This design was run with a modified .lib file in place of the original IHP SG13G2 PDK's. Gate delays, capacitances and power were changed (see the excerpt below), so these are not the results of the original IHP SG13G2. The PDK's .lef, .gds and wire RC files are unchanged.

==> src/rtl/cmp_defs.sv <==
// Shared definitions for the comparator result tracker slice.
//   CMP_LT / CMP_GT / CMP_EQ : one-hot comparator result codes
//   S_WAIT / S_SETTLE / S_STABLE : tracker FSM state encodings (2 bits)
//   is_valid_code() : true when exactly one result bit is set
package cmp_defs;

  localparam logic [2:0] CMP_LT = 3'b001;
  localparam logic [2:0] CMP_GT = 3'b010;
  localparam logic [2:0] CMP_EQ = 3'b100;

  localparam logic [1:0] S_WAIT   = 2'd0;
  localparam logic [1:0] S_SETTLE = 2'd1;
  localparam logic [1:0] S_STABLE = 2'd2;

  function automatic logic is_valid_code(input logic [2:0] c);
    return (c == CMP_LT) || (c == CMP_GT) || (c == CMP_EQ);
  endfunction

endpackage

==> src/rtl/cmp_result_tracker_if.sv <==
// Bundle between the result tracker and its user.
//   q_in, clr                  : raw comparator code and counter clear (user -> tracker)
//   res_q, res_valid,
//   change_pulse, cnt_*        : published result, strobe and event counters (tracker -> user)
//   err_cnt                    : invalid-code episode counter, only with CMP_ERR_CNT_EN
// Modports: master = user side, slave = tracker side.
interface cmp_result_tracker_if #(
  parameter int unsigned CNT_W = 8
);

  logic [2:0]       q_in;
  logic             clr;
  logic [2:0]       res_q;
  logic             res_valid;
  logic             change_pulse;
  logic [CNT_W-1:0] cnt_lt;
  logic [CNT_W-1:0] cnt_gt;
  logic [CNT_W-1:0] cnt_eq;
`ifdef CMP_ERR_CNT_EN
  logic [CNT_W-1:0] err_cnt;

  modport master (output q_in, clr,
                  input  res_q, res_valid, change_pulse, cnt_lt, cnt_gt, cnt_eq, err_cnt);
  modport slave  (input  q_in, clr,
                  output res_q, res_valid, change_pulse, cnt_lt, cnt_gt, cnt_eq, err_cnt);
`else
  modport master (output q_in, clr,
                  input  res_q, res_valid, change_pulse, cnt_lt, cnt_gt, cnt_eq);
  modport slave  (input  q_in, clr,
                  output res_q, res_valid, change_pulse, cnt_lt, cnt_gt, cnt_eq);
`endif

endinterface

==> src/rtl/sync_2ff.sv <==
// Two-flop synchroniser for asynchronous switch-derived inputs.
//   clk : destination clock
//   rst : asynchronous, active-high reset (outputs clear to 0)
//   d   : asynchronous input bus
//   q   : synchronised output, two clk edges behind d
module sync_2ff #(
  parameter int unsigned W = 3
) (
  input  logic         clk,
  input  logic         rst,
  input  logic [W-1:0] d,
  output logic [W-1:0] q
);

  logic [W-1:0] meta_q;
  logic [W-1:0] sync_q;

  always_ff @(posedge clk or posedge rst) begin
    if (rst) begin
      meta_q <= '0;
      sync_q <= '0;
    end else begin
      meta_q <= d;
      sync_q <= meta_q;
    end
  end

  assign q = sync_q;

endmodule

==> src/rtl/cmp_result_tracker.sv <==
// Synchronises and debounces the 1-bit comparator's one-hot result, publishes
// a stable registered code with a change strobe and keeps saturating
// per-class event counters.
//   clk, rst : system clock, asynchronous active-high reset
//   bus      : slave side of cmp_result_tracker_if
//              (q_in, clr in; res_q, res_valid, change_pulse, cnt_lt/gt/eq out)
// Optional: define CMP_ERR_CNT_EN to add bus.err_cnt, counting invalid codes
// that stay stable for DEB_CYCLES.
module cmp_result_tracker
  import cmp_defs::*;
#(
  parameter int unsigned DEB_CYCLES = 16,
  parameter int unsigned CNT_W      = 8
) (
  input  logic                 clk,
  input  logic                 rst,
  cmp_result_tracker_if.slave  bus
);

  localparam logic [15:0] DEB_MAX = 16'(DEB_CYCLES);
  localparam logic [15:0] DEB_M1  = 16'(DEB_CYCLES - 1);

  logic [2:0]  q_s;
  logic [2:0]  cand_q;
  logic [15:0] count_q;
  logic [1:0]  state_q, state_d;
  logic [2:0]  res_q;
  logic        res_valid_q;
  logic        pulse_q;
  logic [CNT_W-1:0] cnt_lt_q, cnt_gt_q, cnt_eq_q;

  logic changed;
  logic reach;
  logic cand_ok;
  logic accept;

  function automatic logic [CNT_W-1:0] sat_inc(input logic [CNT_W-1:0] v);
    return (v == '1) ? v : v + CNT_W'(1);
  endfunction

  sync_2ff #(.W(3)) u_sync (
    .clk (clk),
    .rst (rst),
    .d   (bus.q_in),
    .q   (q_s)
  );

  // reach is true only on the edge where the count steps onto DEB_CYCLES,
  // so each stable episode produces at most one decision. Gating on S_SETTLE
  // keeps the post-reset 000 (never a real change) from being judged.
  assign changed = (q_s != cand_q);
  assign reach   = !changed && (count_q == DEB_M1) && (state_q == S_SETTLE);
  assign cand_ok = is_valid_code(cand_q);
  assign accept  = reach && cand_ok && (cand_q != res_q);

  always_comb begin
    state_d = state_q;
    case (state_q)
      S_WAIT:   if (changed) state_d = S_SETTLE;
      S_SETTLE: if (!changed && reach && cand_ok) state_d = S_STABLE;
      S_STABLE: if (changed) state_d = S_SETTLE;
      default:  state_d = S_WAIT;
    endcase
  end

  always_ff @(posedge clk or posedge rst) begin
    if (rst) begin
      cand_q      <= '0;
      count_q     <= '0;
      state_q     <= S_WAIT;
      res_q       <= '0;
      res_valid_q <= 1'b0;
      pulse_q     <= 1'b0;
    end else begin
      state_q <= state_d;
      pulse_q <= accept;
      if (changed) begin
        cand_q  <= q_s;
        count_q <= '0;
      end else if (count_q != DEB_MAX) begin
        count_q <= count_q + 16'd1;
      end
      if (accept) begin
        res_q       <= cand_q;
        res_valid_q <= 1'b1;
      end
    end
  end

  always_ff @(posedge clk or posedge rst) begin
    if (rst) begin
      cnt_lt_q <= '0;
      cnt_gt_q <= '0;
      cnt_eq_q <= '0;
    end else if (bus.clr) begin
      cnt_lt_q <= '0;
      cnt_gt_q <= '0;
      cnt_eq_q <= '0;
    end else if (accept) begin
      if (cand_q == CMP_LT) cnt_lt_q <= sat_inc(cnt_lt_q);
      if (cand_q == CMP_GT) cnt_gt_q <= sat_inc(cnt_gt_q);
      if (cand_q == CMP_EQ) cnt_eq_q <= sat_inc(cnt_eq_q);
    end
  end

`ifdef CMP_ERR_CNT_EN
  logic [CNT_W-1:0] err_cnt_q;

  always_ff @(posedge clk or posedge rst) begin
    if (rst) begin
      err_cnt_q <= '0;
    end else if (bus.clr) begin
      err_cnt_q <= '0;
    end else if (reach && !cand_ok) begin
      err_cnt_q <= sat_inc(err_cnt_q);
    end
  end

  assign bus.err_cnt = err_cnt_q;
`endif

  assign bus.res_q        = res_q;
  assign bus.res_valid    = res_valid_q;
  assign bus.change_pulse = pulse_q;
  assign bus.cnt_lt       = cnt_lt_q;
  assign bus.cnt_gt       = cnt_gt_q;
  assign bus.cnt_eq       = cnt_eq_q;

endmodule
==> src/flat_wrapper.sv <==
// flat-port wrapper written by rule: the top's interface ports become plain ports
module cmp_result_tracker_flat import cmp_defs::*;
#(
  parameter int unsigned DEB_CYCLES = 16,
  parameter int unsigned CNT_W      = 8
)
  (clk, rst, bus_q_in, bus_clr, bus_res_q, bus_res_valid, bus_change_pulse, bus_cnt_lt, bus_cnt_gt, bus_cnt_eq);
  cmp_result_tracker_if #(.CNT_W(CNT_W)) bus_i ();
  input  logic clk;
  input  logic rst;
  input wire logic [$bits(bus_i.q_in)-1:0] bus_q_in;
  input wire logic [$bits(bus_i.clr)-1:0] bus_clr;
  output wire logic [$bits(bus_i.res_q)-1:0] bus_res_q;
  output wire logic [$bits(bus_i.res_valid)-1:0] bus_res_valid;
  output wire logic [$bits(bus_i.change_pulse)-1:0] bus_change_pulse;
  output wire logic [$bits(bus_i.cnt_lt)-1:0] bus_cnt_lt;
  output wire logic [$bits(bus_i.cnt_gt)-1:0] bus_cnt_gt;
  output wire logic [$bits(bus_i.cnt_eq)-1:0] bus_cnt_eq;
  assign bus_i.q_in = bus_q_in;
  assign bus_i.clr = bus_clr;
  assign bus_res_q = bus_i.res_q;
  assign bus_res_valid = bus_i.res_valid;
  assign bus_change_pulse = bus_i.change_pulse;
  assign bus_cnt_lt = bus_i.cnt_lt;
  assign bus_cnt_gt = bus_i.cnt_gt;
  assign bus_cnt_eq = bus_i.cnt_eq;
  cmp_result_tracker #(.DEB_CYCLES(DEB_CYCLES), .CNT_W(CNT_W)) u_core (.clk(clk), .rst(rst), .bus(bus_i));
endmodule
==> config.mk <==
export PLATFORM = ihp-sg13g2
export DESIGN_NAME = cmp_result_tracker_flat
export DESIGN_NICKNAME = d
export VERILOG_FILES = /design/src/rtl/cmp_defs.sv /design/src/rtl/cmp_result_tracker_if.sv /design/src/rtl/sync_2ff.sv /design/src/rtl/cmp_result_tracker.sv /design/src/flat_wrapper.sv
export SDC_FILE = /design/constraint.sdc
export NUM_CORES = 1
export LEC_CHECK = 0
export BUFFER_PORTS_ARGS = -buffer_cell sg13g2_buf_1
export CORE_MARGIN = 30
export CORE_UTILIZATION = 35
export CTS_BUF_LIST = sg13g2_buf_16
export CTS_CLUSTER_DIAMETER = 80
export DETAILED_ROUTE_END_ITERATION = 8
export GPL_ROUTABILITY_DRIVEN = 0
export HOLD_SLACK_MARGIN = 0.03
export LIB_FILES = /design/modified/sg13g2_stdcell_typ_1p20V_25C.lib
export PLACE_DENSITY = 0.5
export SYNTH_ARGS = -nofsm -noshare
export SYNTH_HDL_FRONTEND = slang
export SYNTH_HIERARCHICAL = 1
export SYNTH_SLANG_ARGS = --single-unit
==> constraint.sdc <==
create_clock -name clk -period 3.2 [get_ports clk]
set_input_delay 0.64 -clock clk [delete_from_list [all_inputs] [get_ports clk]]
set_output_delay 0.64 -clock clk [all_outputs]
set_load 0.1 [all_outputs]
==> ihp-sg13g2_excerpts/config.mk <==
# From ihp-sg13g2/config.mk (excerpt)
# A value set with ?= is a default, which the design's own settings replace.
export DONT_USE_CELLS += \
sg13g2_lgcp_1 \
sg13g2_sighold \
sg13g2_slgcp_1 \
sg13g2_dfrbp_2
export IO_PLACER_V ?= Metal2
export IO_PLACER_H ?= Metal3
export CORE_MARGIN ?= 17.5
export PLACE_DENSITY ?= 0.65
export MIN_ROUTING_LAYER    ?= Metal2
export MAX_ROUTING_LAYER    ?= Metal5
==> ihp-sg13g2_excerpts/tech.lef <==
# From ihp-sg13g2/lef/sg13g2_tech.lef (excerpt)
LAYER Metal2
  TYPE ROUTING ;
  DIRECTION VERTICAL ;
  PITCH 0.48 ;
  WIDTH 0.20 ;
END Metal2
LAYER Metal3
  TYPE ROUTING ;
  DIRECTION HORIZONTAL ;
  PITCH 0.42 ;
  WIDTH 0.20 ;
END Metal3
LAYER Metal4
  TYPE ROUTING ;
  DIRECTION VERTICAL ;
  PITCH 0.48 ;
  WIDTH 0.20 ;
END Metal4
LAYER Metal5
  TYPE ROUTING ;
  DIRECTION HORIZONTAL ;
  PITCH 0.42 ;
  WIDTH 0.20 ;
END Metal5
# From ihp-sg13g2/lef/sg13g2_stdcell.lef (excerpt)
SITE CoreSite
  CLASS CORE ;
  SIZE 0.48 BY 3.78 ;
END CoreSite
==> ihp-sg13g2_excerpts/setRC.tcl <==
# From ihp-sg13g2/setRC.tcl (excerpt)
# kohm/um and pF/um, for estimates until the routed wires are extracted.
set_layer_rc -layer Metal2 -resistance 2.53519E-03 -capacitance 1.69121E-04
set_layer_rc -layer Metal3 -resistance 1.54329E-03 -capacitance 1.82832E-04
set_layer_rc -layer Metal4 -resistance 6.31424E-04 -capacitance 1.66454E-04
set_layer_rc -layer Metal5 -resistance 6.84051E-04 -capacitance 8.57431E-05
set_wire_rc -signal -resistance 2.07259E-03 -capacitance 1.73072E-04
set_wire_rc -clock -resistance 2.48603E-03 -capacitance 1.44812E-04
==> ihp-sg13g2_excerpts/modified/cells.lib <==
/* Modified .lib (not the original IHP SG13G2 values) */
/* Excerpt of the modified library that the flow read. Cells: for some kinds of gate, the type with
   the most total area after synthesis of the first run. It also covers part of the worst setup path
   after layout of the first run. Some of that path's arcs have their delay table, with only the
   index points near the path's slews and loads. Of an arc's conditions, only those that set its
   delay on the path are kept. Further tables are examples, with their first few index points only.
   Everything else is left out. */
/* /design/modified/sg13g2_stdcell_typ_1p20V_25C.lib (modified) */
library (sg13g2_stdcell_typ_1p20V_25C) {
  delay_model : table_lookup;
  capacitive_load_unit (1,pf);
  leakage_power_unit : "1pW";
  time_unit : "1ns";
  voltage_unit : "1V";
  nom_voltage : 1.2;
  power_lut_template (POWER_7x7ds1) {
    variable_1 : input_transition_time;
    variable_2 : total_output_net_capacitance;
  }
  lu_table_template (TIMING_DELAY_7x7ds1) {
    variable_1 : input_net_transition;
    variable_2 : total_output_net_capacitance;
  }
  power_lut_template (passive_POWER_7x1ds1) {
    variable_1 : input_transition_time;
  }
  cell (sg13g2_a21oi_1) {
    area : 9.072;
    cell_leakage_power : 67.5414;
    pin (Y) {
      direction : "output";
      function : "!((A1*A2)+B1)";
      timing () {
        related_pin : "A1";
        timing_sense : negative_unate;
        timing_type : combinational;
        cell_rise (TIMING_DELAY_7x7ds1) {
          index_1 ("0.0186, 0.0966, 0.174");
          index_2 ("0.001, 0.0234, 0.039");
          values ( \
            "0.0384664, 0.146536, 0.220364", \
            "0.0595712, 0.173153, 0.247328", \
            "0.071124, 0.195531, 0.270649" \
          );
        }
      }
    }
    pin (A1) {
      direction : "input";
      capacitance : 0.0039181;
    }
    pin (A2) {
      direction : "input";
      capacitance : 0.00396434;
    }
    pin (B1) {
      direction : "input";
      capacitance : 0.00374178;
    }
  }
  cell (sg13g2_and2_1) {
    area : 9.072;
    pin (X) {
      direction : "output";
      function : "(A*B)";
      timing () {
        related_pin : "A";
        timing_sense : positive_unate;
        timing_type : combinational;
        cell_rise (TIMING_DELAY_7x7ds1) {
          index_1 ("0.174, 0.3294");
          index_2 ("0.001, 0.0234, 0.039");
          values ( \
            "0.151906, 0.241548, 0.297241", \
            "0.189822, 0.283168, 0.33855" \
          );
        }
      }
    }
    pin (A) {
      direction : "input";
      capacitance : 0.00282224;
    }
    pin (B) {
      direction : "input";
      capacitance : 0.00281509;
    }
  }
  cell (sg13g2_and4_1) {
    area : 14.5152;
    cell_leakage_power : 120.008;
    pin (X) {
      direction : "output";
      function : "(A*B*C*D)";
    }
    pin (A) {
      direction : "input";
      capacitance : 0.00263044;
    }
    pin (B) {
      direction : "input";
      capacitance : 0.00277033;
    }
    pin (C) {
      direction : "input";
      capacitance : 0.00276522;
    }
    pin (D) {
      direction : "input";
      capacitance : 0.00277406;
    }
  }
  cell (sg13g2_buf_1) {
    area : 7.2576;
    cell_leakage_power : 59.5712;
    pin (X) {
      direction : "output";
      function : "A";
      timing () {
        related_pin : "A";
        timing_sense : positive_unate;
        timing_type : combinational;
        cell_rise (TIMING_DELAY_7x7ds1) {
          index_1 ("0.0186, 0.0966, 0.174");
          index_2 ("0.001, 0.0234, 0.039");
          values ( \
            "0.0397607, 0.092252, 0.127113", \
            "0.0663794, 0.119382, 0.1543", \
            "0.0830304, 0.136623, 0.171474" \
          );
        }
      }
    }
    pin (A) {
      direction : "input";
      capacitance : 0.00305558;
    }
  }
  cell (sg13g2_dfrbpq_1) {
    area : 48.9888;
    cell_leakage_power : 525.831;
    pin (Q) {
      direction : "output";
      function : "IQ";
      timing () {
        related_pin : "CLK";
        timing_sense : non_unate;
        timing_type : rising_edge;
        cell_rise (TIMING_DELAY_7x7ds1) {
          index_1 ("0.0186, 0.0966, 0.174");
          index_2 ("0.001, 0.0234, 0.039, 0.0648");
          values ( \
            "0.19539, 0.276945, 0.33109, 0.420928", \
            "0.242354, 0.324627, 0.378918, 0.468307", \
            "0.27444, 0.356563, 0.410839, 0.500215" \
          );
        }
      }
    }
    pin (CLK) {
      direction : "input";
      capacitance : 0.00357289;
      internal_power () {
        rise_power (passive_POWER_7x1ds1) {
          index_1 ("0.0186, 0.0966, 0.174");
          values ( \
            "0.0163493, 0.0157775, 0.0158166" \
          );
        }
      }
    }
    pin (D) {
      direction : "input";
      capacitance : 0.00183131;
    }
    pin (RESET_B) {
      direction : "input";
      capacitance : 0.00656179;
    }
    ff (IQ,IQN) {
      clear : "RESET_B'";
      clocked_on : "CLK";
      next_state : "D";
    }
  }
  cell (sg13g2_inv_1) {
    area : 5.4432;
    cell_leakage_power : 50.4026;
    pin (Y) {
      direction : "output";
      function : "!(A)";
    }
    pin (A) {
      direction : "input";
      capacitance : 0.00378503;
    }
  }
  cell (sg13g2_inv_4) {
    area : 10.8864;
    pin (Y) {
      direction : "output";
      function : "!(A)";
      timing () {
        related_pin : "A";
        timing_sense : negative_unate;
        timing_type : combinational;
        cell_rise (TIMING_DELAY_7x7ds1) {
          index_1 ("0.3294, 0.6408, 1.263");
          index_2 ("0.001, 0.0936");
          values ( \
            "0.0491713, 0.227047", \
            "0.0585914, 0.307265", \
            "0.0670733, 0.410922" \
          );
        }
      }
    }
    pin (A) {
      direction : "input";
      capacitance : 0.0148119;
    }
  }
  cell (sg13g2_mux2_1) {
    area : 18.144;
    cell_leakage_power : 147.803;
    pin (X) {
      direction : "output";
      function : "(!S*A0)+(S*A1)";
      timing () {
        related_pin : "S";
        timing_sense : negative_unate;
        timing_type : combinational;
        when : "(A0 * !A1)";
        cell_fall (TIMING_DELAY_7x7ds1) {
          index_1 ("0.0186, 0.0966, 0.174");
          index_2 ("0.001, 0.0234");
          values ( \
            "0.144151, 0.212871", \
            "0.178872, 0.247517", \
            "0.200997, 0.269519" \
          );
        }
      }
    }
    pin (A0) {
      direction : "input";
      capacitance : 0.0040596;
    }
    pin (A1) {
      direction : "input";
      capacitance : 0.00421153;
    }
    pin (S) {
      direction : "input";
      capacitance : 0.00737345;
    }
  }
  cell (sg13g2_nand3_1) {
    area : 9.072;
    cell_leakage_power : 68.0041;
    pin (Y) {
      direction : "output";
      function : "!(A*B*C)";
      timing () {
        related_pin : "C";
        timing_sense : negative_unate;
        timing_type : combinational;
        cell_fall (TIMING_DELAY_7x7ds1) {
          index_1 ("0.0966, 0.174");
          index_2 ("0.039, 0.0648, 0.108");
          values ( \
            "0.269612, 0.40046, 0.619263", \
            "0.293116, 0.424254, 0.643176" \
          );
        }
      }
    }
    pin (A) {
      direction : "input";
      capacitance : 0.00434845;
    }
    pin (B) {
      direction : "input";
      capacitance : 0.00454433;
    }
    pin (C) {
      direction : "input";
      capacitance : 0.00449855;
    }
  }
  cell (sg13g2_nor2_1) {
    area : 7.2576;
    cell_leakage_power : 64.6803;
    pin (Y) {
      direction : "output";
      function : "!(A+B)";
      internal_power () {
        related_pin : "B";
        rise_power (POWER_7x7ds1) {
          index_1 ("0.0186, 0.0966");
          index_2 ("0.001, 0.0234");
          values ( \
            "0.00264085, 0.00313479", \
            "0.00254223, 0.00283533" \
          );
        }
      }
    }
    pin (A) {
      direction : "input";
      capacitance : 0.00377044;
    }
    pin (B) {
      direction : "input";
      capacitance : 0.00361963;
    }
  }
  cell (sg13g2_nor4_2) {
    area : 21.7728;
    pin (Y) {
      direction : "output";
      function : "!(A+B+C+D)";
      timing () {
        related_pin : "D";
        timing_sense : negative_unate;
        timing_type : combinational;
        cell_rise (TIMING_DELAY_7x7ds1) {
          index_1 ("0.174, 0.3294");
          index_2 ("0.001, 0.0468");
          values ( \
            "0.131557, 0.494973", \
            "0.163055, 0.567491" \
          );
        }
      }
    }
    pin (A) {
      direction : "input";
      capacitance : 0.00714101;
    }
    pin (B) {
      direction : "input";
      capacitance : 0.00708928;
    }
    pin (C) {
      direction : "input";
      capacitance : 0.00703335;
    }
    pin (D) {
      direction : "input";
      capacitance : 0.00686212;
    }
  }
  cell (sg13g2_o21ai_1) {
    area : 9.072;
    cell_leakage_power : 150.702;
    pin (Y) {
      direction : "output";
      function : "!((A1+A2)*B1)";
      timing () {
        related_pin : "A1";
        timing_sense : negative_unate;
        timing_type : combinational;
        cell_rise (TIMING_DELAY_7x7ds1) {
          index_1 ("0.0186, 0.0966");
          index_2 ("0.001, 0.0234");
          values ( \
            "0.0487943, 0.163248", \
            "0.0696043, 0.186903" \
          );
        }
      }
    }
    pin (A1) {
      direction : "input";
      capacitance : 0.00387728;
    }
    pin (A2) {
      direction : "input";
      capacitance : 0.00384169;
    }
    pin (B1) {
      direction : "input";
      capacitance : 0.00369107;
    }
  }
  cell (sg13g2_or3_1) {
    area : 12.7008;
    cell_leakage_power : 134.115;
    pin (X) {
      direction : "output";
      function : "(A+B+C)";
      timing () {
        related_pin : "A";
        timing_sense : positive_unate;
        timing_type : combinational;
        cell_rise (TIMING_DELAY_7x7ds1) {
          index_1 ("0.0186, 0.0966, 0.174");
          index_2 ("0.001, 0.0234");
          values ( \
            "0.0613286, 0.125587", \
            "0.10017, 0.164803", \
            "0.126577, 0.192248" \
          );
        }
      }
    }
    pin (A) {
      direction : "input";
      capacitance : 0.00345033;
    }
    pin (B) {
      direction : "input";
      capacitance : 0.00336175;
    }
    pin (C) {
      direction : "input";
      capacitance : 0.0031961;
    }
  }
  cell (sg13g2_xnor2_1) {
    area : 14.5152;
    cell_leakage_power : 136.337;
    pin (Y) {
      direction : "output";
      function : "!(A^B)";
      timing () {
        related_pin : "A";
        timing_sense : non_unate;
        timing_type : combinational;
        cell_rise (TIMING_DELAY_7x7ds1) {
          index_1 ("0.0186, 0.0966, 0.174");
          index_2 ("0.001, 0.0234");
          values ( \
            "0.0484125, 0.165909", \
            "0.0729246, 0.194539", \
            "0.088152, 0.219267" \
          );
        }
      }
      internal_power () {
        related_pin : "B";
        rise_power (POWER_7x7ds1) {
          index_1 ("0.0186, 0.0966, 0.174");
          index_2 ("0.001, 0.0234");
          values ( \
            "0.0139207, 0.0138628", \
            "0.0133306, 0.0136065", \
            "0.0133403, 0.0136309" \
          );
        }
      }
    }
    pin (A) {
      direction : "input";
      capacitance : 0.00646506;
    }
    pin (B) {
      direction : "input";
      capacitance : 0.00585156;
    }
  }
}
Results with the modified .lib:
Use of the excerpt's cells after synthesis of the first run
cells by type
  library cell      count  area (µm²)
  dfrbpq_1          56     2,743.4
  nor2_1            26     188.7
  xnor2_1           13     188.7
  a21oi_1           19     172.4
  nand3_1           17     154.2
  o21ai_1           17     154.2
  or3_1             12     152.4
  and4_1            8      116.1
  mux2_1            5      90.7
  buf_1             11     79.8
  inv_1             13     70.8
  and2_1            5      45.4
  nor4_2            1      21.8
  inv_4             1      10.9
  other types (14)  67     694.9
  total             271    4,884.3

Cell delays on the worst setup path of the routed design of the first run
Extracted parasitics: loads include the wires, and delays are computed at the effective capacitance, not at the whole load.

start of the path
  path type = register to register
  launch clock arrival = 0.1385 ns

arc by arc
  library cell  arc       transitions   wire delay to the input (ns)  input slew (ns)  output load (pF)  cell delay (ns)
  dfrbpq_1      CLK -> Q  rise -> rise  0.0000                        0.0200           0.0273            0.2912
  nand4_1       B -> Y    rise -> fall  0.0003                        0.1457           0.0199            0.2296
  nor4_2        D -> Y    fall -> rise  0.0003                        0.2151           0.0158            0.2604
  and2_1        A -> X    rise -> rise  0.0002                        0.2566           0.0165            0.2354
  nand3_1       C -> Y    rise -> fall  0.0001                        0.1036           0.0502            0.3277
  inv_4         A -> Y    fall -> rise  0.0012                        0.3676           0.0294            0.1073
  and3_2        A -> X    rise -> rise  0.0004                        0.0934           0.0130            0.2141
  mux2_1        S -> X    rise -> fall  0.0001                        0.0670           0.0031            0.1720

end of the path
  arrival = 1.9789 ns
  data required time = 3.1921 ns
  setup slack = 1.2132 ns

Results with the modified .lib:
==> results by stage, run 1 <==
Clock network:
- The TritonCTS clock tree is built.
- In this run the number of H-tree levels came out at 3.
- The number of buffers added for setup after CTS is 0.
- After clock tree synthesis, the clock-pin slew on the worst setup and hold paths is 0.02 ns.
- The root buffer cell chosen for the clock tree is sg13g2_buf_16.
- The number of instances resized during post-cts repair is 0.
- The number of sinks handled by clock tree synthesis is 56.
- No sink is reached through more buffers than the 2 on the longest clock path.
- The number of buffers created by CTS is 9.
- For the worst-skew pair, the clock arrives at the later sink with an insertion delay of 0.14 ns.
- Buffers inserted to repair hold after CTS numbered 0.

GRT:
- The routing layer with the top usage in global route is Metal2.
- The total overflow left after global routing is 0.
- The routing usage on Metal3 is 6.20%.
- The number of global-route vias before repair is 2093.
- Global routing used 8.87% of the available Metal2 tracks.
- In the global route stage, overall resource usage came out at 3.70%.
- In the global route stage, Metal4 resource usage came out at 0%.
- Entering global routing, the biggest net connects 9 pins.
- The initial antenna violation count is 0.
- The first global-routing pass estimated 13200 µm of wire.

Timing:
- Setup repair after global routing left no endpoint under its margin.
- Clock skew on the completed layout was measured at 0.00221 ns.
- The final setup violation count is 0.
- In this run the tightest slew margin relative to its limit is 82.9%.
- The post-route clock period utilization is 62.1%.
- The max-slew violation count is 0.
- The summed negative setup slack over all endpoints is 0 ns.
- The timing-limited maximum frequency is 0.503 GHz.
- For the pin with the worst max-slew slack, the measured transition is 0.430 ns.
- The number of failing hold endpoints at the final stage came to 0.
- The shortest clock period the worst path allows after layout is 1.99 ns.
- The number of max-fanout violations in the final report is 0.

Yosys:
- The netlist area before placement is 0.00488 mm².
- In the post-synthesis netlist, the biggest area contributors are sg13g2_dfrbpq_1 56%, sg13g2_nor2_1 3.9%, sg13g2_xnor2_1 3.9%.
- Counting flops and latches in the post-synthesis netlist gives 56.
- The portion of the post-synthesis area used by sequential elements is 56.2%.
- Each instance of the synthesized netlist takes up on average 18.0 µm².
- The cell count after synthesis is 271.
- Synthesis produced a netlist with a net count of 277.
- The cell accounting for the most synthesized area is sg13g2_dfrbpq_1.
- The share of synthesized area in the top cell type comes to 56.2%.
- The number of different library cells in the post-synthesis netlist is 28.
- The total of warnings raised by yosys is 5.
- Among all flip-flop cells after synthesis, the most frequent one is sg13g2_dfrbpq_1.

Die:
- The floorplan row count is 31.
- In this run the standard cell core region covers 0.0138 mm².
- The vertical die dimension is 178 µm.
- Pin placement for this block handled 35 I/O pins.
- In this run the horizontal extent of the chip is 178 µm.
- Across the placement rows, the number of tap cells is 0.
- The floorplan step defined a die boundary enclosing 0.0317 mm².
- The starting density of the core is 35.4%.

Layout:
- Cells with a size suffix above 1 make up 4.09% of the layout.
- The number of nets in the layout is 326.
- The signed area change from the synthesized netlist to the final layout is 14.0%.
- The number of antenna diodes in the final layout is 0.
- The design area is 0.00557 mm².

Critical path:
- The startpoint type of the worst setup path is a flop.
- The maximum fanout along the worst path is 8.
- The worst setup path is captured at a flop.
- The critical path is of the flop to flop type.
- The worst path required time is 3.19 ns.
- The worst endpoint data arrival time is 1.98 ns.

Placed design:
- The wire-length estimate of the detail-placed layout is 6400 µm.
- The count of input and output buffers is 34.
- The placed instances occupy a cell area of 0.00516 mm².

Power:
- The areal power density over the cells is 443 mW/mm².
- The maximum ir drop on the vdd rail is 5.83 mV.
- The share of total power consumed by net switching is 10.8%.
- The power dissipated by switching net loads is 268 µW.
- The clock network burns 41.2% of the power.
- The share of total power dissipated in combinational logic is 1.6%.
- The reported leakage power is 349 nW.
- The internal power component is 2.20 mW.
- The sequential share of power is 57.2%.

Route:
- Dividing the detail-routed via count by the number of cells gives 6.43.
- The routed length per instance is 26.5 µm.
- For this block, the via count after detailed routing is 2045.
- Once detail routing completed, the nets flagged for antenna violations numbered 0.
- The final layout contains routed wiring with a total length of 8430 µm.
- The detailed router finished its first iteration with 96 violations.
- After detailed routing, the number of remaining DRC violations is 0.
- The first detailed-routing pass took 6 iterations.

Run status:
- The flow ran to the end, and the final reports show no timing, DRC or antenna violations.

Worst hold path:
- The path type of the worst min-delay path is flop to flop.

Flow run:
- Max-cap violations in this run came to 0.
[Yosys cell counts, types with 2 or more instances]
master,count
sg13g2_a21oi_1,19
sg13g2_and2_1,5
sg13g2_and3_1,2
sg13g2_and4_1,8
sg13g2_buf_1,11
sg13g2_dfrbpq_1,56
sg13g2_inv_1,13
sg13g2_mux2_1,5
sg13g2_nand2_1,12
sg13g2_nand2b_1,4
sg13g2_nand3_1,17
sg13g2_nand4_1,14
sg13g2_nor2_1,26
sg13g2_nor2b_1,7
sg13g2_nor3_1,8
sg13g2_nor4_1,4
sg13g2_o21ai_1,17
sg13g2_or3_1,12
sg13g2_xnor2_1,13
sg13g2_xor2_1,10
[kinds of logic (layout without fill, tap and decap cells)]
logic type,after synthesis,count (layout),share of synthesized area [%]
AND/OR/NAND/NOR,123,123,24.5
XOR/XNOR,23,23,6.84
buffers and inverters,26,73,3.45
multiplexers,5,5,1.86
AO/OA/AOI/OAI,38,38,7.21
flip-flops,56,56,56.2
[worst max-delay path, stage by stage, from the launching register on]
cell,delay [ns]
sg13g2_dfrbpq_1,0.29
sg13g2_nand4_1,0.23
sg13g2_nor4_2,0.26
sg13g2_and2_1,0.24
sg13g2_nand3_1,0.33
sg13g2_inv_4,0.11
sg13g2_and3_2,0.21
sg13g2_mux2_1,0.17
[metrics by stage]
stage / power (mW) / hold WS, ns / setup slack, ns / std cells / utilization (%)
after global routing: 2.51 / 0.244 / 1.05 / 318 / 40.4
final: 2.47 / 0.243 / 1.21 / 318 / 40.4
after global placement: 1.46 / 0.235 / 1.26 / 309 / 37.4
after detailed placement: 1.46 / 0.237 / 1.21 / 309 / 37.4
after floorplan: 1.45 / 0.233 / 1.04 / 271 / -
after CTS: 2.48 / 0.244 / 1.21 / 318 / 40.4
[final cells by class]
cell class                      count  area (µm²)
Fill cell                         847        8210
Clock buffer                        9         408
Sequential cell                    56        2740
Timing Repair Buffer               49         356
Inverter                           15        88.9
Multi-Input combinational cell    189        1970
[layer usage]
| metal | wire [µm] | share of wire, % |
|---|---|---|
| Metal2 | 4410 | 52 |
| Metal5 | 0 | 0 |
| Metal3 | 3960 | 47 |
| Metal4 | 66 | 0.78 |
[path summary, 6_finish.rpt]
| path | startpoint | to | slack, ns | cells after the start |
|---|---|---|---|---|
| worst max-delay path | u_core/count_q[1]$_DFFE_PP0P_ | u_core/bus.cnt_eq[4]$_DFFE_PP0P_ | 1.21 | 7 |
| worst min-delay path | u_core/u_sync/meta_q[2]$_DFF_PP0_ | u_core/u_sync/q[2]$_DFF_PP0_ | 0.24 | 0 |
| worst max register to register | u_core/count_q[1]$_DFFE_PP0P_ | u_core/bus.cnt_eq[4]$_DFFE_PP0P_ | 1.21 | 7 |
| worst min register to register | u_core/u_sync/meta_q[2]$_DFF_PP0_ | u_core/u_sync/q[2]$_DFF_PP0_ | 0.24 | 0 |
| max in group asynchronous | rst | u_core/bus.cnt_eq[6]$_DFFE_PP0P_ | 1.82 | 4 |
| min in group asynchronous | rst | u_core/u_sync/q[1]$_DFF_PP0_ | 0.82 | 2 |
[placed cells by master (no fill, tap or decap), drive strengths merged, types with 3 or more instances in the layout]
| master | instances |
|---|---|
| nand2b | 4 |
| buf | 58 |
| nand3 | 17 |
| nor2 | 26 |
| and3 | 3 |
| mux2 | 5 |
| nor2b | 7 |
| dfrbpq | 56 |
| nor3 | 8 |
| or3 | 12 |
| inv | 15 |
| xnor2 | 13 |
| nand4 | 14 |
| and2 | 5 |
| xor2 | 10 |
| and4 | 8 |
| nand2 | 12 |
| a21oi | 19 |
| nor4 | 5 |
| o21ai | 17 |
[power groups by stage]
stage          Combinational, mW  Clock (mW)  Sequential, mW
3_3_place_gp              0.0396           0            1.42
3_5_place_dp              0.0400           0            1.42
4_1_cts                   0.0400        1.03            1.41
2_1_floorplan             0.0286           0            1.42
6_report                  0.0390        1.02            1.41
5_1_grt                   0.0427        1.05            1.41
[state kept, by name, indices dropped and copies added, names as in the netlist]
register and flops:
u_core/count_q 16, u_core/bus.change_pulse 1, u_core/u_sync/meta_q 3, u_core/cand_q 3
u_core/bus.cnt_gt 8, u_core/bus.cnt_eq 8, u_core/bus.res_q 3, u_core/bus.cnt_lt 8
u_core/bus.res_valid 1, u_core/u_sync/q 3, u_core/state_q 2
(Power assumes the default switching activity.)
==> run 2, diff against run 1 <==
--- a/config.mk
+++ b/config.mk
@@ -14,7 +14,7 @@
 export GPL_ROUTABILITY_DRIVEN = 0
 export HOLD_SLACK_MARGIN = 0.03
 export LIB_FILES = /design/modified/sg13g2_stdcell_typ_1p20V_25C.lib
-export PLACE_DENSITY = 0.5
+export PLACE_DENSITY = 0.52
 export SYNTH_ARGS = -nofsm -noshare
 export SYNTH_HDL_FRONTEND = slang
 export SYNTH_HIERARCHICAL = 1
==> constraint.sdc (replaced) <==
create_clock -name clk -period 1.8 [get_ports clk]
set_input_delay 0.36 -clock clk [delete_from_list [all_inputs] [get_ports clk]]
set_output_delay 0.36 -clock clk [all_outputs]
set_load 0.1 [all_outputs]
Results with the modified .lib:
==> run 2 against run 1 <==
  * Worst setup slack lost 1.1 ns
  * Sequential cell count is the same
  * Sequential share of layout area shrank 2.8 points
  * Highest routed layer unchanged
  * Critical endpoint unchanged
  * Critical path type unchanged
==> results by stage, run 2 (synthesis gave the netlist of run 1 again) <==
Run status:
- The flow ran to the end, and the final reports show no timing, DRC or antenna violations.

Timing:
- The final setup violation count was 0 (unchanged).
- The final worst hold slack was 0.242 ns (-0.000805 ns).
- The shortest clock period the worst path allows after layout is 1.67 ns (-0.321 ns).
- The slack of the critical path came to 0.134 ns (-1.08 ns).
- The summed negative setup slack over all endpoints came to 0 ns (unchanged).
- The number of max-fanout violations in the final report is 0 (unchanged).
- The worst clock skew is 0.00719 ns (+0.00498 ns).
- The max-slew violation count is 0 (unchanged).
- The actual transition at the worst max-transition pin is 0.350 ns (-0.0800 ns).
- The timing-limited maximum frequency is 0.600 GHz (+19%).
- The post-route clock period utilization is 92.6% (+30 points).
- The number of failing hold endpoints at the final stage came to 0 (unchanged).
- Setup repair after global routing left no endpoint under its margin.
- The remaining max-slew budget at the tightest pin is 86.0% (+3.2 points).

Critical path:
- The stage delay of the slowest cell on the critical path is 0.27 ns (-0.06 ns).
- The critical path depth came to 7 (unchanged).
- The worst register-to-register path begins at u_core/count_q[2]$_DFFE_PP0P_.
- The maximum fanout along the worst path is 4 (-4).
- The number of cells on the worst reg-to-reg path was 7 (unchanged).
- Following the worst setup path forward leads to its endpoint at u_core/bus.cnt_eq[4]$_DFFE_PP0P_.
- By startpoint and endpoint, the worst setup path is classified as flop to flop.
- The critical path endpoint category is a flop.
- The endpoint of the worst-slack reg-to-reg timing path is u_core/bus.cnt_eq[4]$_DFFE_PP0P_.
- Walking the worst path, the cells encountered are nand4_1 > nor4_2 > and2_2 > nand3_1 > inv_4 > and3_2 > mux2_1.
- The most critical setup path has its startpoint at u_core/count_q[2]$_DFFE_PP0P_.
- The kind of cell with the highest combined delay along the critical path is simple AND/OR/NAND/NOR gates.
- The slack of the worst reg-to-reg path is 0.13 ns (-1.08 ns).
- The worst endpoint data arrival time was 1.66 ns (-0.32 ns).
- The worst path required time is 1.79 ns (-1.40 ns).
- The critical path's slowest cell is sg13g2_nor4_2.
- STA classifies the critical path startpoint as a flop.
- The number of buffer and inverter instances along the worst setup path is 1 (unchanged).

Power:
- The sequential share of power is 56.6% (-0.6 points).
- The share of total power consumed by net switching came to 11.2% (+0.36 points).
- The portion of total power attributed to combinational logic was 1.8% (+0.2 points).
- The power dissipated by switching net loads was 496 µW (+85%).
- The internal power component is 3.93 mW (+79%).
- The total power consumption of the routed design is 4.43 mW (+79%).
- The maximum ir drop on the vdd rail is 20.4 mV (+250%).
- The areal power density over the cells is 748 mW/mm² (+69%).
- The relative contribution of the clock network to total power was 41.5% (+0.3 points).
- The reported leakage power is 335 nW (-4.1%).

Die:
- The overall die width is 178 µm (unchanged).
- The core region area came to 0.0138 mm² (unchanged).
- The starting density of the core came to 35.4% (unchanged).
- The I/O pin count is 35 (unchanged).
- The tap cell count is 0 (unchanged).
- The floorplan row count is 31 (unchanged).
- The area of the die is 0.0317 mm² (unchanged).
- The vertical die dimension is 178 µm (unchanged).

Clock network:
- The worst-skew pair later-pin latency is 0.15 ns (about the same).
- The clock-pin slew reported for the worst setup and hold paths after clock tree synthesis was 0.02 ns (about the same).
- The post-cts hold buffer count is 0 (unchanged).
- The CTS root buffer is sg13g2_buf_16.
- The maximum level of the CTS H-tree is 3 (unchanged).
- The number of sinks handled by clock tree synthesis is 56 (unchanged).
- The TritonCTS clock tree is built.
- The buffer depth of the longest clock path was 2 (unchanged).
- The number of buffers created by CTS was 9 (unchanged).

GRT:
- The wire length of the first global-routing pass was 13900 µm (+5.4%).
- The pin count of the biggest net entering global routing is 9 (unchanged).
- The initial antenna violation count was 0 (unchanged).
- The remaining global-route overflow came to 0 (unchanged).
- The number of global-route vias before repair is 2225 (+6.3%).
- The global-route usage over all layers was 3.91% (+0.21 points).

Placed design:
- The count of input and output buffers is 34 (unchanged).
- The placed instance area is 0.00533 mm² (+3.3%).
- The placed wire-length estimate is 6720 µm (+5.1%).
- The worst-case setup slack after placement was 0.0500 ns (-1.16 ns).

Route:
- The number of iterations in the first detailed-routing pass is 4 (-2).
- The post-detailed-route via-to-cell ratio is 6.03 (-6.3%).
- The post-detailed-routing wire length is 8880 µm (+5.3%).
- The remaining antenna violation count is 0 (unchanged).
- The remaining routing DRC violations was 0 (unchanged).
- The iteration-0 DRC count of the detailed router is 68 (-29%).
- The overall via count from detail_route came to 2163 (+5.8%).
- The routed length per instance is 24.7 µm (-6.8%).

Layout:
- The most frequent standard cell in the layout excluding fill and tap cells is sg13g2_buf_1.
- The signed area change from the synthesized netlist to the final layout is 21.2%.
- The top cell types in the final layout, fill and taps aside, are 77 x sg13g2_buf_1, 51 x sg13g2_dfrbpq_1, 26 x sg13g2_nor2_1, 19 x sg13g2_a21oi_1, 18 x sg13g2_inv_1.
- The register with the highest flop count is u_core/count_q.
- The design area is 0.00592 mm² (+6.3%).
- The flip-flop count of the largest register after layout is 16 (unchanged).
- The fraction of final layout cells sized beyond drive strength 1 is 8.36% (+4.3 points).
- The fill cell instance count of the final layout was 846 (-0.12%).
- The antenna diode count is 0 (unchanged).
- The number of nets in the layout came to 361 (+11%).

Flow run:
- The number of violations of the max-capacitance limit is 0 (unchanged).

Worst hold path:
- The worst hold path belongs to the class flop to flop.
==> run 2: timing repair <==
action / 4_1_cts / 5_1_grt
setup buffers: 0 / 14
setup endpoints to repair: 0 / 15
resized for setup: 0 / 12
==> run 2: per-stage QoR <==
stage	utilization (%)	instances
after CTS	41.9	345
after floorplan	-	271
final	43.0	359
after global placement	38.7	330
after global routing	43.0	359
after detailed placement	38.7	330
==> run 2: power by group through the flow <==
stage / Combinational [mW] / Sequential, mW / Clock, mW
2_1_floorplan: 0.0509 / 2.53 / 0
3_3_place_gp: 0.0816 / 2.52 / 0
3_5_place_dp: 0.0817 / 2.52 / 0
4_1_cts: 0.0820 / 2.51 / 1.87
5_1_grt: 0.0894 / 2.51 / 1.91
6_report: 0.0814 / 2.51 / 1.84
==> run 2: cell type report <==
cell class                      count  area (µm²)  area share, %
Sequential cell                    56        2750           46.5
Multi-Input combinational cell    189        1990           33.6
Timing Repair Buffer               84         644           10.9
Clock buffer                        9         408           6.90
Inverter                           15        90.7           1.53
Clock inverter                      6        32.7          0.552
==> run 2: worst min path at each step <==
stage | startpoint | to | slack [ns] | depth (start not counted)
global route | u_core/u_sync/meta_q[2]$_DFF_PP0_ | u_core/u_sync/q[2]$_DFF_PP0_ | 0.24 | 0
finish | u_core/u_sync/meta_q[0]$_DFF_PP0_ | u_core/u_sync/q[0]$_DFF_PP0_ | 0.24 | 0
CTS | u_core/u_sync/meta_q[0]$_DFF_PP0_ | u_core/u_sync/q[0]$_DFF_PP0_ | 0.24 | 0
floorplan | u_core/u_sync/meta_q[0]$_DFF_PP0_ | u_core/u_sync/q[0]$_DFF_PP0_ | 0.23 | 0
detailed placement | u_core/u_sync/meta_q[0]$_DFF_PP0_ | u_core/u_sync/q[0]$_DFF_PP0_ | 0.24 | 0
global placement | u_core/u_sync/meta_q[2]$_DFF_PP0_ | u_core/u_sync/q[2]$_DFF_PP0_ | 0.24 | 0
==> run 2: routing by layer <==
layer   vias to the layer above  track usage [%]  wire, µm
Metal5                        -                0         0
Metal4                        0                0        68
Metal1                     1165                -         -
Metal2                      979             9.60      4950
Metal3                       19             6.38      3860
==> run 3, diff against run 2 <==
--- a/config.mk
+++ b/config.mk
@@ -14,7 +14,7 @@
 export GPL_ROUTABILITY_DRIVEN = 0
 export HOLD_SLACK_MARGIN = 0.03
 export LIB_FILES = /design/modified/sg13g2_stdcell_typ_1p20V_25C.lib
-export PLACE_DENSITY = 0.52
+export PLACE_DENSITY = 0.5
 export SYNTH_ARGS = -nofsm -noshare
 export SYNTH_HDL_FRONTEND = slang
 export SYNTH_HIERARCHICAL = 1
==> constraint.sdc (replaced) <==
create_clock -name clk -period 2.1 [get_ports clk]
set_input_delay 0.42 -clock clk [delete_from_list [all_inputs] [get_ports clk]]
set_output_delay 0.42 -clock clk [all_outputs]
set_load 0.1 [all_outputs]
Results with the modified .lib:
==> run 3 against run 2 <==
  * Via count is 4.7% lower
  * Count of clock-buffer cells in the layout did not move
  * Cell area shrank 5.1%
  * Highest routed layer unchanged
==> results by stage, run 3 (synthesis gave the netlist of run 1 again) <==
Die:
- The area of the die came to 0.0317 mm² (unchanged).
- The starting density of the core is 35.4% (unchanged).
- The core region area is 0.0138 mm² (unchanged).
- The floorplan row count came to 31 (unchanged).
- The tap cell count is 0 (unchanged).
- The overall die width came to 178 µm (unchanged).
- The vertical die dimension is 178 µm (unchanged).
- The I/O pin count is 35 (unchanged).

Power:
- The total power consumption of the routed design was 3.75 mW (-15%).
- The reported leakage power came to 346 nW (+3.2%).
- The areal power density over the cells was 668 mW/mm² (-11%).
- The maximum ir drop on the vdd rail is 6.18 mV (-70%).
- The portion of total power attributed to combinational logic is 1.6% (-0.2 points).
- The sequential share of power is 57.3% (+0.7 points).
- The internal power component is 3.35 mW (-15%).
- The power dissipated by switching net loads came to 401 µW (-19%).
- The relative contribution of the clock network to total power came to 41.1% (-0.4 points).
- The share of total power consumed by net switching is 10.7% (-0.51 points).

Clock network:
- The CTS root buffer is sg13g2_buf_16.
- The worst-skew pair later-pin latency is 0.14 ns (about the same).
- The buffer depth of the longest clock path is 2 (unchanged).
- The number of buffers created by CTS is 9 (unchanged).
- The clock-pin slew reported for the worst setup and hold paths after clock tree synthesis came to 0.02 ns (about the same).
- The post-cts hold buffer count is 0 (unchanged).
- The number of instances resized during post-cts repair was 0 (unchanged).
- TritonCTS built the clock tree.
- The number of buffers added for setup after CTS is 0 (unchanged).
- The maximum level of the CTS H-tree is 3 (unchanged).
- The number of sinks handled by clock tree synthesis was 56 (unchanged).

Layout:
- The most frequent standard cell in the layout excluding fill and tap cells is sg13g2_dfrbpq_1.
- The post-route non-filler standard cell count is 325 (-9.5%).
- The area of the multi-input gates is 0.00197 mm² (-1.0%).
- The library cells used most frequently in the layout, excluding fill and tap cells, are 56 x sg13g2_dfrbpq_1, 55 x sg13g2_buf_1, 26 x sg13g2_nor2_1, 19 x sg13g2_a21oi_1.
- Ranked by flip-flop count, first place goes to u_core/count_q.
- The flip-flop count of the largest register after layout was 16 (unchanged).
- The number of nets in the layout is 333 (-7.8%).
- The signed area change from the synthesized netlist to the final layout is 15.1%.
- The area taken by flip-flops and latches is 0.00274 mm² (-0.33%).
- The antenna diode count is 0 (unchanged).
- The share of the core filled with cells in the final layout is 40.8% (-2.2 points).
- The fill cell instance count of the final layout is 852 (+0.71%).
- The fraction of final layout cells sized beyond drive strength 1 was 4.31% (-4.0 points).

GRT:
- The wire length of the first global-routing pass is 13300 µm (-4.4%).
- The number of global-route vias before repair is 2146 (-3.6%).
- The global-route usage over all layers came to 3.67% (-0.24 points).
- The initial antenna violation count is 0 (unchanged).
- The pin count of the biggest net entering global routing came to 9 (unchanged).
- The remaining global-route overflow is 0 (unchanged).

Timing:
- The timing-limited maximum frequency is 0.535 GHz (-11%).
- Setup repair after global routing left no endpoint under its margin.
- The max-slew violation count is 0 (unchanged).
- The worst clock skew is 0.00484 ns (-0.00235 ns).
- The post-route clock period utilization is 89.0% (-3.5 points).
- The remaining max-slew budget at the tightest pin came to 84.8% (-1.2 points).
- The number of max-fanout violations in the final report came to 0 (unchanged).
- The final worst hold slack came to 0.240 ns (-0.00127 ns).
- The actual transition at the worst max-transition pin is 0.381 ns (+0.0312 ns).
- The shortest clock period the worst path allows after layout was 1.87 ns (+0.204 ns).
- The summed negative setup slack over all endpoints is 0 ns (unchanged).
- The final setup violation count is 0 (unchanged).
- The number of failing hold endpoints at the final stage is 0 (unchanged).

Route:
- The number of iterations in the first detailed-routing pass is 4 (unchanged).
- The post-detailed-route via-to-cell ratio came to 6.34 (+5.3%).
- The routed length per instance is 25.7 µm (+3.9%).
- The Metal4 layer wire length in the routed design is 106 µm (+56%).
- The iteration-0 DRC count of the detailed router was 110 (+62%).
- The remaining antenna violation count is 0 (unchanged).
- The post-detailed-routing wire length is 8350 µm (-5.9%).
- The Metal3 routed wirelength is 3820 µm (-0.91%).
- The overall via count from detail_route is 2062 (-4.7%).
- The remaining routing DRC violations was 0 (unchanged).
- The wire length on Metal2 is 4420 µm (-11%).

Placed design:
- The count of input and output buffers is 34 (unchanged).
- The number of cells in the design after placement is 316 (-4.2%).
- The placed wire-length estimate is 6360 µm (-5.4%).

Critical path:
- The worst path required time came to 2.08 ns (+0.29 ns).
- The maximum fanout along the worst path is 8 (+4).
- The worst endpoint data arrival time came to 1.85 ns (+0.19 ns).
- The critical path endpoint category is a flop.
- The worst setup path is of the flop to flop kind.
- The startpoint type of the worst setup path is a flop.

Run status:
- The run finished with clean final reports.

Flow run:
- The number of violations of the max-capacitance limit came to 0 (unchanged).

Worst hold path:
- The path type of the worst min-delay path is flop to flop.
## run 3: layout make-up
class,count,area share (%)
Multi-Input combinational cell,189,35.1
Inverter,15,1.58
Timing Repair Buffer,56,7.26
Clock buffer,9,7.26
Sequential cell,56,48.8
## run 3: layer usage
metal / part of all wire, % / track usage [%]
Metal5: 0 / 0
Metal4: 1.3 / 0
Metal3: 46 / 5.93
Metal2: 53 / 9.09
## run 3: per-stage QoR
stage / setup slack, ns / cell area (µm²)
floorplan: 0.159 / 4880
global placement: 0.300 / 5210
detailed placement: 0.233 / 5210
CTS: 0.228 / 5620
global route: 0.106 / 5620
finish: 0.230 / 5620
## run 3: final timing paths
path	startpoint	cells past startpoint	slack [ns]	end
hold reg to reg	u_core/u_sync/meta_q[0]$_DFF_PP0_	0	0.24	u_core/u_sync/q[0]$_DFF_PP0_
min in group asynchronous	rst	2	0.60	u_core/u_sync/meta_q[2]$_DFF_PP0_
setup / recovery	u_core/count_q[1]$_DFFE_PP0P_	8	0.23	u_core/bus.cnt_gt[2]$_DFFE_PP0P_
hold / removal	u_core/u_sync/meta_q[0]$_DFF_PP0_	0	0.24	u_core/u_sync/q[0]$_DFF_PP0_
setup reg to reg	u_core/count_q[1]$_DFFE_PP0P_	8	0.23	u_core/bus.cnt_gt[2]$_DFFE_PP0P_
max in group asynchronous	rst	4	0.89	u_core/count_q[5]$_DFFE_PP0P_
## run 3: power by group through the flow
stage | Sequential, mW | Clock (mW) | Combinational, mW
2_1_floorplan | 2.17 | 0 | 0.0435
3_3_place_gp | 2.17 | 0 | 0.0608
3_5_place_dp | 2.17 | 0 | 0.0609
4_1_cts | 2.15 | 1.56 | 0.0612
5_1_grt | 2.15 | 1.60 | 0.0659
6_report | 2.15 | 1.54 | 0.0598
## run 3: worst max-delay path, stage by stage, from the launching register on
cell and delay [ns]:
sg13g2_dfrbpq_1 0.30, sg13g2_nand4_1 0.24, sg13g2_nor4_2 0.26, sg13g2_and2_1 0.24, sg13g2_nand3_1 0.18, sg13g2_buf_1 0.15, sg13g2_buf_1 0.13, sg13g2_or3_1 0.16
sg13g2_a21oi_1 0.07
